File: config.mk
export PLATFORM = ihp-sg13g2
export DESIGN_NAME = vga_matrix_renderer_flat
export DESIGN_NICKNAME = d
export VERILOG_FILES = /design/src/rtl/vga_pkg.sv /design/src/rtl/vga_matrix_renderer_if.sv /design/src/rtl/vga_bank_swap.sv /design/src/rtl/vga_matrix_renderer.sv /design/src/flat_wrapper.sv
export SDC_FILE = /design/constraint.sdc
export NUM_CORES = 1
export LEC_CHECK = 0
export BUFFER_PORTS_ARGS = -buffer_cell sg13g2_buf_2
export CORE_MARGIN = 20
export CORE_UTILIZATION = 39
export CTS_CLUSTER_SIZE = 8
export DETAILED_ROUTE_END_ITERATION = 7
export PLACE_DENSITY_LB_ADDON = 0.2
export SLEW_MARGIN = 20
export SYNTH_ARGS = -nofsm -noshare
export SYNTH_HDL_FRONTEND = slang
export SYNTH_SLANG_ARGS = --single-unit
File: constraint.sdc
create_clock -name clk -period 0.8 [get_ports clk]
set_input_delay 0.16 -clock clk [delete_from_list [all_inputs] [get_ports clk]]
set_output_delay 0.16 -clock clk [all_outputs]
set_load 0.02 [all_outputs]
File: src/rtl/vga_pkg.sv
// Shared constants and types for the VGA matrix renderer.
// Holds 640x480 timing, colour constants and the bank-swap state type.
package vga_pkg;

  localparam int H_VISIBLE = 640;
  localparam int H_FRONT   = 16;
  localparam int H_SYNC    = 96;
  localparam int H_BACK    = 48;
  localparam int V_VISIBLE = 480;
  localparam int V_FRONT   = 10;
  localparam int V_SYNC    = 2;
  localparam int V_BACK    = 33;

  localparam int COLOR_W = 4;

  localparam logic [3*COLOR_W-1:0] WHITE   = 12'hFFF;
  localparam logic [3*COLOR_W-1:0] BLACK   = 12'h000;
  localparam logic [3*COLOR_W-1:0] SAT_RED = 12'hF00;

  typedef enum logic {
    SWAP_IDLE = 1'b0,
    SWAP_PEND = 1'b1
  } swap_state_e;

endpackage

File: src/rtl/vga_matrix_renderer_if.sv
// Result-RAM read port and bank-swap handshake between renderer and engine.
// The renderer side uses the master modport; RAM/engine side uses slave.
interface vga_matrix_renderer_if #(
  parameter int ADDR_W = 5,
  parameter int DATA_W = 16
);

  logic              mem_rd_en;
  logic [ADDR_W-1:0] mem_addr;
  logic [DATA_W-1:0] mem_rdata;
  logic              swap_req;
  logic              swap_ack;

  modport master (
    output mem_rd_en,
    output mem_addr,
    output swap_ack,
    input  mem_rdata,
    input  swap_req
  );

  modport slave (
    input  mem_rd_en,
    input  mem_addr,
    input  swap_ack,
    output mem_rdata,
    output swap_req
  );

endinterface

File: src/rtl/vga_bank_swap.sv
// Display-bank swap FSM; commits a requested toggle on the vblank rising edge.
//   state     | meaning
//   SWAP_IDLE | no request outstanding
//   SWAP_PEND | request seen, waiting for the next vblank rising edge
module vga_bank_swap
  import vga_pkg::*;
(
  input  logic clk,
  input  logic reset_n,
  input  logic clk_en,
  input  logic vblank,
  input  logic swap_req,
  output logic swap_ack,
  output logic disp_bank
);

  swap_state_e state_q, state_d;
  logic        vblank_prev_q;
  logic        ack_q;
  logic        bank_q;
  logic        commit;

  always_ff @(posedge clk) begin
    if (!reset_n) begin
      state_q       <= SWAP_IDLE;
      vblank_prev_q <= 1'b0;
      ack_q         <= 1'b0;
      bank_q        <= 1'b0;
    end else begin
      state_q <= state_d;
      ack_q   <= commit;
      bank_q  <= bank_q ^ commit;
      if (clk_en) vblank_prev_q <= vblank;
    end
  end

  // A request seen in IDLE on the edge itself only reaches PEND, so it waits a frame.
  always_comb begin
    state_d = state_q;
    commit  = 1'b0;
    if (clk_en) begin
      case (state_q)
        SWAP_IDLE: if (swap_req) state_d = SWAP_PEND;
        SWAP_PEND: begin
          if (!swap_req) begin
            state_d = SWAP_IDLE;
          end else if (vblank && !vblank_prev_q) begin
            commit  = 1'b1;
            state_d = SWAP_IDLE;
          end
        end
        default: state_d = SWAP_IDLE;
      endcase
    end
  end

  assign swap_ack  = ack_q;
  assign disp_bank = bank_q;

endmodule

File: src/rtl/vga_matrix_renderer.sv
// Maps an N x N result matrix onto the screen and produces registered 12-bit RGB.
// Optional grid-line overlay is enabled with the VGA_GRID_LINES_EN macro.
module vga_matrix_renderer
  import vga_pkg::*;
#(
  parameter int N          = 4,
  parameter int DATA_W     = 16,
  parameter int CELL_SHIFT = 5,
  parameter int GRID_X0    = 192,
  parameter int GRID_Y0    = 112
) (
  input  logic                clk,
  input  logic                reset_n,
  input  logic                clk_en,
  input  logic [10:0]         h_count,
  input  logic [9:0]          v_count,
  input  logic                hsync_in,
  input  logic                vsync_in,
  input  logic                hblank,
  input  logic                vblank,
  vga_matrix_renderer_if.master bus,
  output logic                disp_bank,
  output logic [COLOR_W-1:0]  vga_r,
  output logic [COLOR_W-1:0]  vga_g,
  output logic [COLOR_W-1:0]  vga_b,
  output logic                vga_hs,
  output logic                vga_vs
);

  localparam int LOG_N  = $clog2(N);
  localparam int ADDR_W = 1 + 2 * LOG_N;
  localparam logic [10:0] X0   = 11'(GRID_X0);
  localparam logic [10:0] Y0   = 11'(GRID_Y0);
  localparam logic [10:0] SPAN = 11'(N << CELL_SHIFT);

  logic [10:0]      x_off, y_off;
  logic             x_in, y_in, blank, in_grid;
  logic [LOG_N-1:0] row, col;
  logic             grid_line;

  logic             in_grid_q1, line_q1, hs_q1, vs_q1;
  logic [DATA_W-1:0] value_q2;
  logic             in_grid_q2, line_q2, hs_q2, vs_q2;
  logic [11:0]      rgb_q, rgb_d;
  logic             hs_q3, vs_q3;

  // S1: grid membership is decided on the full 11-bit offset, before truncation.
  assign x_off   = h_count - X0;
  assign y_off   = {1'b0, v_count} - Y0;
  assign x_in    = (h_count >= X0) && (x_off < SPAN);
  assign y_in    = ({1'b0, v_count} >= Y0) && (y_off < SPAN);
  assign blank   = hblank | vblank;
  assign in_grid = x_in && y_in && !blank;
  assign col     = x_off[CELL_SHIFT +: LOG_N];
  assign row     = y_off[CELL_SHIFT +: LOG_N];

`ifdef VGA_GRID_LINES_EN
  logic x_line_rng, y_line_rng, on_line;
  // Range is closed so the right and bottom border line is drawn too.
  assign x_line_rng = (h_count >= X0) && (x_off <= SPAN);
  assign y_line_rng = ({1'b0, v_count} >= Y0) && (y_off <= SPAN);
  assign on_line    = (x_off[CELL_SHIFT-1:0] == '0) || (y_off[CELL_SHIFT-1:0] == '0);
  assign grid_line  = x_line_rng && y_line_rng && !blank && on_line;
`else
  assign grid_line  = 1'b0;
`endif

  assign bus.mem_rd_en = reset_n & clk_en & in_grid;
  assign bus.mem_addr  = reset_n ? ADDR_W'({disp_bank, row, col}) : '0;

  vga_bank_swap u_bank_swap (
    .clk       (clk),
    .reset_n   (reset_n),
    .clk_en    (clk_en),
    .vblank    (vblank),
    .swap_req  (bus.swap_req),
    .swap_ack  (bus.swap_ack),
    .disp_bank (disp_bank)
  );

  always_comb begin
    rgb_d = BLACK;
    if (line_q2) begin
      rgb_d = WHITE;
    end else if (in_grid_q2) begin
      if ((value_q2 >> 12) != '0) rgb_d = SAT_RED;
      else                        rgb_d = value_q2[11:0];
    end
  end

  always_ff @(posedge clk) begin
    if (!reset_n) begin
      in_grid_q1 <= 1'b0;
      line_q1    <= 1'b0;
      hs_q1      <= 1'b1;
      vs_q1      <= 1'b1;
      value_q2   <= '0;
      in_grid_q2 <= 1'b0;
      line_q2    <= 1'b0;
      hs_q2      <= 1'b1;
      vs_q2      <= 1'b1;
      rgb_q      <= BLACK;
      hs_q3      <= 1'b1;
      vs_q3      <= 1'b1;
    end else if (clk_en) begin
      in_grid_q1 <= in_grid;
      line_q1    <= grid_line;
      hs_q1      <= hsync_in;
      vs_q1      <= vsync_in;
      value_q2   <= bus.mem_rdata;
      in_grid_q2 <= in_grid_q1;
      line_q2    <= line_q1;
      hs_q2      <= hs_q1;
      vs_q2      <= vs_q1;
      rgb_q      <= rgb_d;
      hs_q3      <= hs_q2;
      vs_q3      <= vs_q2;
    end
  end

  assign vga_r  = rgb_q[11:8];
  assign vga_g  = rgb_q[7:4];
  assign vga_b  = rgb_q[3:0];
  assign vga_hs = hs_q3;
  assign vga_vs = vs_q3;

endmodule

File: src/flat_wrapper.sv
// flat-port wrapper written by rule: the top's interface ports become plain ports
module vga_matrix_renderer_flat import vga_pkg::*;
#(
  parameter int N          = 4,
  parameter int DATA_W     = 16,
  parameter int CELL_SHIFT = 5,
  parameter int GRID_X0    = 192,
  parameter int GRID_Y0    = 112
)
  (clk, reset_n, clk_en, h_count, v_count, hsync_in, vsync_in, hblank, vblank, disp_bank, vga_r, vga_g, vga_b, vga_hs, vga_vs, bus_mem_rd_en, bus_mem_addr, bus_swap_ack, bus_mem_rdata, bus_swap_req);
  vga_matrix_renderer_if #(.ADDR_W(5), .DATA_W(DATA_W)) bus_i ();
  input  logic clk;
  input  logic reset_n;
  input  logic clk_en;
  input  logic [10:0] h_count;
  input  logic [9:0] v_count;
  input  logic hsync_in;
  input  logic vsync_in;
  input  logic hblank;
  input  logic vblank;
  output logic disp_bank;
  output logic [COLOR_W-1:0] vga_r;
  output logic [COLOR_W-1:0] vga_g;
  output logic [COLOR_W-1:0] vga_b;
  output logic vga_hs;
  output logic vga_vs;
  output wire logic [$bits(bus_i.mem_rd_en)-1:0] bus_mem_rd_en;
  output wire logic [$bits(bus_i.mem_addr)-1:0] bus_mem_addr;
  output wire logic [$bits(bus_i.swap_ack)-1:0] bus_swap_ack;
  input wire logic [$bits(bus_i.mem_rdata)-1:0] bus_mem_rdata;
  input wire logic [$bits(bus_i.swap_req)-1:0] bus_swap_req;
  assign bus_mem_rd_en = bus_i.mem_rd_en;
  assign bus_mem_addr = bus_i.mem_addr;
  assign bus_swap_ack = bus_i.swap_ack;
  assign bus_i.mem_rdata = bus_mem_rdata;
  assign bus_i.swap_req = bus_swap_req;
  vga_matrix_renderer #(.N(N), .DATA_W(DATA_W), .CELL_SHIFT(CELL_SHIFT), .GRID_X0(GRID_X0), .GRID_Y0(GRID_Y0)) u_core (.clk(clk), .reset_n(reset_n), .clk_en(clk_en), .h_count(h_count), .v_count(v_count), .hsync_in(hsync_in), .vsync_in(vsync_in), .hblank(hblank), .vblank(vblank), .bus(bus_i), .disp_bank(disp_bank), .vga_r(vga_r), .vga_g(vga_g), .vga_b(vga_b), .vga_hs(vga_hs), .vga_vs(vga_vs));
endmodule
==> Word level (Yosys, flattened, before mapping) <==
Index checks and enable logic that the tools add are counted.
Widths: inputs -> output; s select.
{ "classes": {"bitwise_logic": 5, "n_reduce_logical": 8, "magnitude_cmp": 4, "mux": 11, "eq_ne": 0, "multipliers": 0, "add_sub_neg": 2, "n_shift": 0, "div_mod_pow": 0} }
{ "op_table": {"columns": ["operator", "n"], "rows": [
  ["$mux 12", 2],
  ["$lt 11x8->1 const B", 2],
  ["$reduce_bool 16->1", 1],
  ["$ge 11x8->1 const B", 1],
  ["$sub 10x7->11 const B", 1],
  ["$sub 11x8->11 const B", 1],
  ["$ge 10x7->1 const B", 1],
  ["$mux 1", 7],
  ["$logic_and 1x1->1", 5],
  ["$mux 5", 1],
  ["$and 1x1->1", 2],
  ["$logic_not 1->1", 2],
  ["$pmux 1 s2", 1],
  ["$not 1->1", 1],
  ["$or 1x1->1", 1],
  ["$xor 1x1->1", 1]
]} }
{ "totals": {"memories": 0, "latchBits": 0, "elab_cells": 44, "reg_bits": 40, "romBits": 0, "ramBits": 0, "output_inout_bits": 22} }

==> Logic depth before layout (Yosys ltp) <==
Gate-level depths: netlist of run 1.
{ "logic_depth": {"depth_word": 7, "mapped_depth": 6, "depth_no_buf": 4} }

==> Cells and area by module <==
Synthesis of run 1 repeated with hierarchy kept, for this count alone.
{ "hier_totals": {"cells_unflattened": 171, "hier_area_um2": 3330.9} }
{ "modules_own_cells": {"columns": ["module", "cells_each", "area_each_um2", "instances"], "rows": [
  ["vga_matrix_renderer", 152, 2995.2, 1],
  ["vga_bank_swap", 19, 335.7, 1]
]} }

==> Worst setup path before layout of run 1 <==
No wires, ideal clock.
{ "synth_timing": {"path_kind": "input to output", "startpoint": "input port clk_en", "endpoint": "output port bus_mem_rd_en", "t_required_ns": 0.640, "t_arrival_ns": 0.746, "stages": 5, "slack_ns": -0.106, "path_buffers": 1, "cell_sequence": "buf_2 > inv_2 > nor4_1 > nand3b_1 > nor2_1"} }
{ "synth_between": {"elab_chain_cells": 2} }
{ "synth_rtl": {"columns": ["item", "line", "rtl"], "rows": [
  ["start, declared", "flat_wrapper.sv:14", "input logic clk_en;"],
  ["$and 1x1->1 (2 in a row)", "vga_matrix_renderer.sv:68", "assign bus.mem_rd_en = reset_n & clk_en & in_grid;"],
  ["end, declared", "flat_wrapper.sv:27", "output wire logic [$bits(bus_i.mem_rd_en)-1:0] bus_mem_rd_en;"]
]} }
Every way passes these cells.

==> Worst setup path after layout of run 1 <==
{ "layout_timing": {"startpoint": "input port h_count[7]", "endpoint": "output port bus_mem_rd_en"} }
{ "layout_between": {"elab_chain_cells": 6, "elab_cells_between_ends": 7, "cone_classes": "add/sub (1); order compare (2); bitwise (1); reduce/logical (3)"} }
{ "layout_rtl": {"columns": ["item", "line", "rtl"], "rows": [
  ["start, declared", "flat_wrapper.sv:15", "input logic [10:0] h_count;"],
  ["$sub 11x8->11", "vga_matrix_renderer.sv:48", "assign x_off = h_count - X0;"],
  ["$lt 11x8->1", "vga_matrix_renderer.sv:50", "assign x_in = (h_count >= X0) && (x_off < SPAN);"],
  ["$logic_and 1x1->1 (*)", "vga_matrix_renderer.sv:50", null],
  ["$logic_and 1x1->1 (*) (2 in a row)", "vga_matrix_renderer.sv:53", "assign in_grid = x_in && y_in && !blank;"],
  ["$and 1x1->1 (*)", "vga_matrix_renderer.sv:68", null]
]} }
Mark *: on every way between the ends. The rest lies on a longest branch, timed or not.

==> results.rst, run 1 <==
.. list-table::
   :header-rows: 1

   * - Metric
     - Value
   * - Top-level I/O count
     - 67
   * - Library cell used as clock root buffer
     - sg13g2_buf_4
   * - Tapcells
     - 0
   * - N_diodes
     - 0
   * - Drt total wl
     - 6550 um
   * - Timing startpoint of the critical path
     - h_count[7]
   * - Largest net degree at the start of global routing
     - 9
   * - Post-synthesis cell type count
     - 23
   * - Result of the run
     - finished, violations left
   * - Finished Cell Area
     - 0.00447 mm2
   * - Total Neg Setup Slack
     - -750 ps
   * - Initial core utilization
     - 0.410
   * - Fin Hold WS
     - 104 ps
   * - Number of flip-flops under the largest register name
     - 16
   * - Cells taking the most area after synthesis
     - sg13g2_dfrbpq_1 61%, sg13g2_nand2_1 12%, sg13g2_a21oi_1 5.4%
   * - DRT Pass-1 Iters
     - 4
   * - Endpoint kind of the worst setup timing path
     - primary output
   * - Mapped Area
     - 0.00322 mm2
   * - Number of clock sinks
     - 40
   * - Critical path buffer and inverter count
     - 2
   * - Post-layout nets
     - 358
   * - Number of setup violations in the final report
     - 10
   * - Worst Path Arrival
     - 730 ps
   * - Number of max-fanout violations in the final report
     - 0
   * - Worst ir drop on vdd
     - 10900 uV
   * - Placed wire-length estimate
     - 5100 um
   * - Metal3 routed WL
     - 2750 um
   * - Post-detailed-placement cell area
     - 0.00417 mm2
   * - Fraction of layout cells with a size suffix above 1
     - 0.264
   * - Top cell by count, worst path
     - sg13g2_buf_8
   * - Reg2reg path depth
     - 5
   * - CTS H-Tree Depth
     - 3
   * - Critical path cell sequence
     - buf_8 -> nor2b_2 -> a22oi_1 -> nand3b_1 -> nor2_2 -> buf_8
   * - Post-route clock skew
     - 2.96 ps
   * - Wl on Metal2
     - 3750 um
   * - Unrepaired setup endpoints after global routing
     - yes
   * - Share of the synthesized netlist area taken by xor and xnor gates
     - 0.0181
   * - Metal4 wirelength from detailed routing
     - approximately 49 um
   * - Number of stages on the worst setup path
     - 6
   * - Synthesized area per cell
     - 17.2 um2
   * - Actual transition at the worst max-transition pin
     - 179 ps
   * - Synth Instances
     - 187
   * - Crit share post-route
     - 1.12
   * - Vias in the first global route
     - 1583
   * - Width of the chip
     - between 100 and 150 um
   * - Final std cells w/o fill
     - 311
   * - Fraction of the yosys area taken by sequential cells
     - 0.610
   * - Crit-path slowest cell
     - sg13g2_nand3b_1
   * - Count of buffers inserted at the top-level ports
     - 57
   * - Total power divided by cell area
     - 878 mW/mm2
   * - GRT Total Usage
     - 0.0551
   * - Violations in the final reports
     - negative setup slack
   * - Synth warn
     - 1
   * - Path type of the worst min-delay path
     - in -> reg
   * - Startpoint of the worst-slack reg-to-reg timing path
     - u_core.value_q2[15]
   * - Compound-cell area share of the yosys netlist
     - 0.109
   * - Area of the core
     - 0.00785 mm2
   * - Clock Pin Slew Worst Setup and Hold Paths
     - 40 ps
   * - Registers with the highest flip-flop counts
     - u_core.value_q2 (16), u_core.rgb_q (12)
   * - Max Cap Viol
     - 0
   * - Slowest cell delay on critical path
     - 170 ps
   * - Number of slew-limit violations in the final report
     - 0
   * - Most flop-heavy register
     - u_core.value_q2
   * - Register bit total from synthesis
     - 40
   * - TritonCTS clock tree
     - done
   * - Most common cell in the netlist
     - sg13g2_nand2_1
   * - Average via count per standard cell
     - 4.85
   * - Area share of and/or/nand/nor cells after synthesis
     - 0.223
   * - Number of vias in the routed layout
     - 1509
   * - Die Y-Extent
     - approximately 130 um
   * - Min setup slack post-route
     - -95.0 ps
   * - Crit start category
     - input port
   * - Highest routed layer
     - Metal4
   * - Grt total ovfl
     - 0
   * - Fin util
     - 0.570
   * - WL/cell
     - 21.1 um
   * - Total placed cells including tap cells
     - 301
   * - Yosys top cell by area
     - sg13g2_dfrbpq_1
   * - Cts-stage hold buffer count
     - 0
   * - Worst rel slew slack
     - 0.929
   * - DIE AREA
     - between 0.015 and 0.02 mm2
   * - Post-synthesis mux area share
     - 0
   * - Fraction of synthesized cell area taken by the top area cell type
     - 0.610
   * - Top post-synthesis cells by count
     - 52 x sg13g2_nand2_1, 40 x sg13g2_dfrbpq_1, 19 x sg13g2_a21oi_1
   * - Residual DRC
     - 0
   * - Reported leakage power
     - 234 nW
   * - Number of design-rule violations left by the first detailed-router iteration
     - a little under 50
   * - Max Clock Freq
     - 1.12 GHz
   * - Placement Rows
     - 23
   * - Most common flop cell mapped by yosys
     - sg13g2_dfrbpq_1
   * - Min Tclk post-route
     - a little under 900 ps
   * - Skew-Pair Late Insertion Delay
     - 220 ps
   * - Family of cells with the greatest summed delay on the critical path
     - simple AND/OR/NAND/NOR gates
   * - Crit path kind
     - in -> out
   * - Worst Path Max Fanout
     - 2
   * - Hold Violations, Final
     - 0
   * - Hold path startpoint
     - bus_mem_rdata[4]
   * - Count of antenna-violating nets left after detailed routing
     - 0
   * - Global-route wire length before repair
     - 10100 um
   * - Data required time of the worst path
     - 640 ps
   * - Worst-case clock buffer depth
     - 2
   * - GPL Wtd Cong
     - 0.547
   * - Worst hold stages
     - 3
   * - Largest family of logic cells by synthesized area
     - simple AND/OR/NAND/NOR gates
   * - Inserted Clock Buffers
     - 9
   * - Synthesis-to-layout area growth
     - 39.0%
   * - Number of antenna violations at the first check in global routing
     - 0
==> what timing repair did <==
action / 4_1_cts / 5_1_grt
setup endpoints to repair: 18 / 18
setup buffers: 46 / 2
pin swaps: 5 / 9
gates resized for setup: 13 / 6
==> report_power, final <==
| part | internal (mW) | total [mW] | switching (mW) |
|---|---|---|---|
| clock | 0.412 | 0.849 | 0.437 |
| sequential | 2.75 | 2.77 | 0.0203 |
| combinational | 0.146 | 0.306 | 0.160 |
==> cell type report <==
cell class                 count  area, um2
tie                           40        290
clock buffer                   9        131
multi-input combinational    131       1160
timing repair buffer          88        905
inverter                       3       23.6
sequential                    40       1960
fill                         439       3380
==> per-stage QoR <==
stage	setup WS (ps)	total power [mW]
2_1_floorplan	-63.9	2.95
3_3_place_gp	-231	3.07
3_5_place_dp	-254	3.08
4_1_cts	-125	3.94
5_1_grt	-171	4.06
6_report	-95.0	3.93
==> per-layer routing <==
layer / up-vias / GRT usage
Metal1: 870 / -
Metal2: 629 / 0.146
Metal3: 10 / 0.0827
Metal4: 0 / 0
Metal5: - / 0
==> worst reg2reg max path, delay by kind of cell, from the launching register on <==
kind,cells,stage delay (ps)
buffers and inverters,1,120
AND/OR/NAND/NOR,3,400
AO/OA/AOI/OAI,1,60
flip-flops,1,180
==> cell families (layout without fill, tap and decap cells) <==
kind of cell,count (synthesis),in the layout
AND/OR/NAND/NOR,90,90
XOR/XNOR,4,4
flip-flops,40,40
other,1,40
buffers and inverters,15,100
AO/OA/AOI/OAI,37,37
==> cells in the final DEF (no fill, tap or decap) <==
cell	netlist	final
sg13g2_nand3_1	12	12
sg13g2_inv_1	2	1
sg13g2_buf_16	0	1
sg13g2_nor2_1	15	14
sg13g2_inv_4	0	1
sg13g2_nor4_2	0	2
sg13g2_nand3b_1	2	2
sg13g2_nor3_2	1	1
sg13g2_buf_2	4	55
sg13g2_buf_8	0	7
sg13g2_a21oi_1	19	19
sg13g2_o21ai_1	9	9
sg13g2_buf_4	1	11
sg13g2_a22oi_1	9	9
sg13g2_tiehi	1	40
sg13g2_nor3_1	1	1
sg13g2_or4_1	1	1
sg13g2_buf_1	7	23
sg13g2_inv_2	1	1
sg13g2_nand2_1	52	52
sg13g2_dfrbpq_2	0	1
sg13g2_xnor2_1	2	2
sg13g2_dfrbpq_1	40	39
sg13g2_nor2b_2	0	1
sg13g2_nand2b_1	1	1
sg13g2_xor2_1	2	2
sg13g2_nor2_2	0	1
sg13g2_and2_1	2	2
==> final timing paths <==
check,to,slack (ps)
setup / recovery,bus_mem_rd_en,-90
hold / removal,u_core.value_q2[4],100
setup reg to reg,u_core.rgb_q[6],-90
hold reg to reg,u_core.u_bank_swap.state_q,300
Power figures use the tool's default switching activity.
==> run 2: changes to the inputs <==
--- a/config.mk
+++ b/config.mk
@@ -9,3 +9,3 @@
 export CORE_MARGIN = 20
-export CORE_UTILIZATION = 39
+export CORE_UTILIZATION = 45
 export CTS_CLUSTER_SIZE = 8
==> constraint.sdc (replaced) <==
create_clock -name clk -period 0.8 [get_ports clk]
set_input_delay 0.04 -clock clk [delete_from_list [all_inputs] [get_ports clk]]
set_output_delay 0.04 -clock clk [all_outputs]
set_load 0.02 [all_outputs]
==> run 2 against run 1 <==
The run still ends with negative setup slack unresolved. Register-to-register slack better by 50 ps. Largest power group unchanged. Routed wire length is 1.6% lower. Die area fell by 9.4%. Power is 0.23% lower. Maximum frequency rose by 5.3%. Clock power fell by 2%. Critical path type is now reg -> reg.
==> results.rst, run 2 (same netlist as run 1, synthesis figures left out) <==
.. list-table::
   :header-rows: 1

   * - Metric
     - Value
   * - GPL Wtd Cong
     - about 0.53
   * - Result of the run
     - finished, violations left
   * - Finished Cell Area
     - 0.00450 mm2
   * - Hold path startpoint
     - bus_mem_rdata[4]
   * - Wl on Metal2
     - 3660 um
   * - Area of the core
     - between 0.006 and 0.007 mm2
   * - Worst rel slew slack
     - 0.937
   * - Min setup slack post-route
     - -49.6 ps
   * - Number of design-rule violations left by the first detailed-router iteration
     - 56
   * - CTS H-Tree Depth
     - 3
   * - Worst-case clock buffer depth
     - 2
   * - Number of setup violations in the final report
     - 8
   * - Commonest cells after routing, fill and taps aside
     - 61 x sg13g2_buf_2, 52 x sg13g2_nand2_1, 40 x sg13g2_tiehi
   * - Residual DRC
     - 0
   * - Count of antenna-violating nets left after detailed routing
     - 0
   * - Vias in the first global route
     - 1649
   * - Width of the chip
     - 125 um
   * - Worst Path Max Fanout
     - 8
   * - Crit start category
     - flip-flop
   * - Number of slew-limit violations in the final report
     - 0
   * - Total power divided by cell area
     - 871 mW/mm2
   * - Filler cell count in the final layout
     - around 350
   * - Data required time of the worst path
     - 900 ps
   * - Most flop-heavy register
     - u_core.value_q2
   * - Top-level I/O count
     - 67
   * - Post-route clock skew
     - 3.84 ps
   * - Worst ir drop on vdd
     - roughly 5400 uV
   * - Worst Path Arrival
     - 940 ps
   * - Number of max-fanout violations in the final report
     - 0
   * - Post-layout nets
     - around 370
   * - Metal4 wirelength from detailed routing
     - 70 um
   * - Registers with the highest flip-flop counts
     - u_core.value_q2 (16), u_core.rgb_q (12)
   * - Placed wire-length estimate
     - between 5000 and 6000 um
   * - Library cell used as clock root buffer
     - sg13g2_buf_4
   * - Post-detailed-placement cell area
     - 0.00413 mm2
   * - N_diodes
     - 0
   * - Endpoint kind of the worst setup timing path
     - flip-flop
   * - GRT Total Usage
     - 0.0613
   * - Synthesis-to-layout area growth
     - 39.9%
   * - Min Tclk post-route
     - 850 ps
   * - Fraction of layout cells with a size suffix above 1
     - 0.234
   * - Number of clock sinks
     - 40
   * - Max Cap Viol
     - 0
   * - Number of flip-flops under the largest register name
     - 16
   * - DIE AREA
     - ~0.016 mm2
   * - Placement Rows
     - 21
   * - Grt total ovfl
     - 0
   * - Drt total wl
     - 6450 um
   * - Total placed cells including tap cells
     - 297
   * - Inserted Clock Buffers
     - 9
   * - Path type of the worst min-delay path
     - in -> reg
   * - Unrepaired setup endpoints after global routing
     - yes
   * - Count of buffers inserted at the top-level ports
     - 57
   * - Tapcells
     - 0
   * - Number of antenna violations at the first check in global routing
     - 0
   * - Metal3 routed WL
     - 2720 um
   * - Reported leakage power
     - 157 nW
   * - Clock Pin Slew Worst Setup and Hold Paths
     - 40 ps
   * - Initial core utilization
     - 0.482
   * - Max Clock Freq
     - between 1 and 1.5 GHz
   * - Total power of the final layout
     - 3.92 mW
   * - Actual transition at the worst max-transition pin
     - 157 ps
   * - Fin util
     - 0.675
   * - Crit share post-route
     - 1.06
   * - Global-route wire length before repair
     - around 10000 um
   * - DRT Pass-1 Iters
     - 4
   * - Final std cells w/o fill
     - 320
   * - Largest net degree at the start of global routing
     - 9
   * - Violations in the final reports
     - negative setup slack
   * - Skew-Pair Late Insertion Delay
     - 220 ps
   * - Timing startpoint of the critical path
     - u_core.value_q2[12]
   * - TritonCTS clock tree
     - done
   * - Number of vias in the routed layout
     - 1521
   * - Average via count per standard cell
     - between 4 and 5
   * - Die Y-Extent
     - 125 um
   * - Startpoint of the worst-slack reg-to-reg timing path
     - u_core.value_q2[12]
   * - WL/cell
     - ~20 um
   * - Crit path kind
     - reg -> reg
   * - Most common library cell in the layout ignoring fill and taps
     - sg13g2_buf_2
   * - Hold Violations, Final
     - 0
-- run 2: cell count changes in the layout (fill, tap and decap cells not counted), sizes merged --
cell         previous run  this run
dlygate4sd3             0        14
buf                    97        92
-- run 2: stage by stage --
step,worst slack [ps],hold WS [ps],setup TNS [ps]
final,-49.6,9.38,-277
after global routing,-94.9,7.99,-845
after CTS,-51.2,0.463,-335
after detailed placement,-42.8,220,-326
after global placement,-33.6,216,-221
after floorplan,-63.9,136,-511
-- run 2: critical path, cell delays in order, from the launching register on --
cell and delay [ps]:
sg13g2_dfrbpq_1 180, sg13g2_or4_1 220, sg13g2_nor3_2 100, sg13g2_buf_8 110, sg13g2_a22oi_1 50, sg13g2_nor2_1 60
-- run 2: cell type report --
cell class	instances	area, um2	area share
multi-input cells	131	1140	0.253
repair buffers	97	958	0.213
clock buffers	9	131	0.0290
flip-flops and latches	40	1960	0.436
tie cells	40	290	0.0645
inverters	3	18.1	0.00403
-- run 2: power by group --
group,internal [mW],switching (mW)
sequential,2.75,0.0203
combinational,0.152,0.160
clock,0.412,0.421
-- run 2: worst paths after layout --
check,end,slack [ps],depth (start not counted)
setup reg to reg,u_core.rgb_q[5],-50,5
setup / recovery,u_core.rgb_q[5],-50,5
hold reg to reg,u_core.in_grid_q1,290,2
hold / removal,u_core.value_q2[4],9,3
-- run 2: timing repair --
| action | 4_1_cts | 5_1_grt |
|---|---|---|
| endpoints found under the setup margin | 10 | 16 |
| gates resized for setup | 2 | 1 |
| pin swaps | 2 | 3 |
| gates cloned | 0 | 0 |
| hold buffers | 14 | 0 |
| endpoints found under the hold margin | 14 | 0 |
| setup buffers | 1 | 0 |
-- run 2: metal layers --
layer | GRT usage | share of wire | up-vias
Metal2 | 0.163 | 0.57 | 624
Metal5 | 0 | 0 | -
Metal3 | 0.0908 | 0.42 | 14
Metal4 | 0 | 0.011 | 0
Metal1 | - | - | 883
==> run 3: changes to the inputs <==
PLACE_DENSITY_LB_ADDON = 0.12   (was 0.2)
==> run 3 against run 2 <==
Largest power group unchanged. First-iteration DRC count shrank 16%. The run still ends with negative setup slack unresolved. Flip-flop and latch count stayed put. Non-clock buffer count unchanged. Register-to-register slack about the same. Count of clock-buffer cells in the layout unchanged. Maximum frequency down 0.84%. Routed wire length increased by 1.4%. Cell area rose by 1.1%. Sequential share of layout area decreased by 0.53 points. Largest cell class unchanged.
==> results.rst, run 3 (same netlist as run 1, synthesis figures left out) <==
.. list-table::
   :header-rows: 1

   * - Metric
     - Value
   * - Critical path cell sequence
     - or4_1 -> nor3_2 -> buf_8 -> a22oi_1 -> nor2_1
   * - Worst Path Arrival
     - ~960 ps
   * - Most flop-heavy register
     - u_core.value_q2
   * - Total placed cells including tap cells
     - 295
   * - Switching power summed over all nets
     - ~0.62 mW
   * - Startpoint of the worst-slack reg-to-reg timing path
     - u_core.value_q2[12]
   * - Clock Pin Slew Worst Setup and Hold Paths
     - 40 ps
   * - Min setup slack post-route
     - -56.8 ps
   * - DIE AREA
     - between 0.015 and 0.02 mm2
   * - Count of antenna-violating nets left after detailed routing
     - 0
   * - WL/cell
     - 20.4 um
   * - Clk network pwr share
     - 0.215
   * - Switching portion of total power
     - 0.157
   * - Data required time of the worst path
     - around 900 ps
   * - Vias in the first global route
     - 1627
   * - Die Y-Extent
     - 125 um
   * - Worst hold stages
     - 3
   * - Number of slew-limit violations in the final report
     - 0
   * - Actual transition at the worst max-transition pin
     - 155 ps
   * - Most common library cell in the layout ignoring fill and taps
     - sg13g2_buf_2
   * - N_diodes
     - 0
   * - Initial core utilization
     - 0.482
   * - Registers with the highest flip-flop counts
     - u_core.value_q2 (16), u_core.rgb_q (12)
   * - Fraction of layout cells with a size suffix above 1
     - 0.231
   * - Count of buffers inserted at the top-level ports
     - 57
   * - Path type of the worst min-delay path
     - in -> reg
   * - Post-layout nets
     - around 370
   * - Endpoint kind of the worst setup timing path
     - flip-flop
   * - Inserted Clock Buffers
     - 9
   * - Total power divided by cell area
     - ~870 mW/mm2
   * - Crit start category
     - flip-flop
   * - Number of flip-flops under the largest register name
     - 16
   * - Global-route wire length before repair
     - 10300 um
   * - Proportion of power drawn by flip-flops and latches
     - 0.703
   * - Worst rel slew slack
     - 0.938
   * - Crit share post-route
     - 1.07
   * - Top-level I/O count
     - 67
   * - Placement Rows
     - 21
   * - Crit-path slowest cell
     - sg13g2_or4_1
   * - Synthesis-to-layout area growth
     - 41.5%
   * - Unrepaired setup endpoints after global routing
     - yes
   * - Number of clock sinks
     - 40
   * - Crit path kind
     - reg -> reg
   * - Reported leakage power
     - 157 nW
   * - Slowest cell delay on critical path
     - approximately 230 ps
   * - Min Tclk post-route
     - 857 ps
   * - Number of max-fanout violations in the final report
     - 0
   * - Number of setup violations in the final report
     - 11
   * - Reg2reg path depth
     - 5
   * - Hold Violations, Final
     - 0
   * - Tapcells
     - 0
   * - Number of design-rule violations left by the first detailed-router iteration
     - 47
   * - Register-to-register setup slack
     - -60 ps
   * - Max Cap Viol
     - 0
   * - Capture instance of the worst register-to-register path
     - u_core.rgb_q[4]
   * - Library cell used as clock root buffer
     - sg13g2_buf_4
   * - Number of antenna violations at the first check in global routing
     - 0
   * - Hold EP
     - u_core.vs_q1
   * - Area of the core
     - 0.00667 mm2
   * - Result of the run
     - finished, violations left
   * - Commonest cells after routing, fill and taps aside
     - 58 x sg13g2_buf_2, 52 x sg13g2_nand2_1, 40 x sg13g2_dfrbpq_1, 40 x sg13g2_tiehi
   * - Max Clock Freq
     - 1.17 GHz
   * - TritonCTS clock tree
     - done
   * - Total Neg Setup Slack
     - -418 ps
   * - DRT Pass-1 Iters
     - 4
   * - Final std cells w/o fill
     - 320
   * - Hold path startpoint
     - vsync_in
   * - Grt total ovfl
     - 0
   * - Post-CTS Repair Setup Buffers
     - 0
   * - Setup slack at placement
     - -43.8 ps
   * - Skew-Pair Late Insertion Delay
     - approximately 220 ps
   * - Cell-internal power
     - approximately 3.3 mW
   * - Residual DRC
     - 0
   * - GPL Wtd Cong
     - between 0.5 and 0.6
   * - Largest net degree at the start of global routing
     - 9
   * - Worst Path Max Fanout
     - 8
   * - GRT Total Usage
     - 0.0599
   * - Drt total wl
     - 6540 um
   * - Violations in the final reports
     - negative setup slack
   * - Width of the chip
     - 125 um
   * - Average via count per standard cell
     - approximately 4.8
   * - Comb power frac
     - 0.082
   * - Post-route clock skew
     - roughly 2.8 ps
   * - Placed wire-length estimate
     - 5190 um
   * - Worst-case clock buffer depth
     - 2
   * - CTS H-Tree Depth
     - 3
   * - Number of vias in the routed layout
     - 1523
   * - Worst ir drop on vdd
     - 4870 uV
[run 3: cell types whose count changed in the layout (fill, tap and decap cells not counted), sizes merged]
| cell | previous run | this run |
|---|---|---|
| buf | 92 | 90 |
| dlygate4sd3 | 14 | 16 |
[run 3: area by class of cell]
| cell class | instances | area, um2 |
|---|---|---|
| Clock buffer | 9 | 131 |
| Inverter | 3 | 18.1 |
| Tie cell | 40 | 290 |
| Sequential cell | 40 | 1960 |
| Fill cell | 341 | 2120 |
| Timing Repair Buffer | 97 | 1010 |
| Multi-Input combinational cell | 131 | 1140 |
[run 3: power by group through the flow]
stage                     Sequential (mW)  Clock [mW]  Combinational (mW)
after floorplan                      2.80           0               0.145
after global placement               2.80           0               0.270
after detailed placement             2.80           0               0.274
after CTS                            2.77       0.865               0.323
after global routing                 2.77       0.940               0.360
final                                2.77       0.847               0.325
[run 3: worst max-delay path by stage]
| stage | slack (ps) | end | cells after the start | from |
|---|---|---|---|---|
| floorplan | -60 | u_core.rgb_q[0] | 5 | u_core.value_q2[12] |
| global placement | -30 | u_core.rgb_q[1] | 5 | u_core.value_q2[12] |
| detailed placement | -40 | u_core.rgb_q[2] | 5 | u_core.value_q2[12] |
| CTS | -60 | u_core.rgb_q[2] | 5 | u_core.value_q2[12] |
| global route | -110 | u_core.rgb_q[5] | 5 | u_core.value_q2[12] |
| finish | -60 | u_core.rgb_q[4] | 5 | u_core.value_q2[12] |
[run 3: what timing repair did]
action,CTS,global route
resized for setup,0,1
hold endpoints to repair,16,0
pin swaps,2,1
setup endpoints to repair,12,13
hold buffers,16,0
[run 3: through the flow]
| step | power (mW) | util | hold WS [ps] | instance area (um2) |
|---|---|---|---|---|
| 2_1_floorplan | 2.94 | - | 136 | 3500 |
| 3_3_place_gp | 3.07 | 0.622 | 217 | 4150 |
| 3_5_place_dp | 3.08 | 0.622 | 218 | 4150 |
| 4_1_cts | 3.96 | 0.681 | 2.93 | 4540 |
| 5_1_grt | 4.07 | 0.682 | 0.227 | 4550 |
| 6_report | 3.94 | 0.682 | 8.77 | 4550 |
[run 3: worst max-delay path: cells and delay by family, from the launching register on]
kind / cells / cell delay (ps)
simple gates: 3 / 390
flops: 1 / 180
buf+inv: 1 / 110
compound gates: 1 / 60
[run 3: metal layers]
metal   routed length (um)  global-route usage  part of all wire  vias to the layer above
Metal5                   0                   0                 0                        -
Metal4                  57                   0            0.0087                        0
Metal1                   -                   -                 -                      882
Metal3                2880              0.0931              0.44                       14
Metal2                3600               0.154              0.55                      627
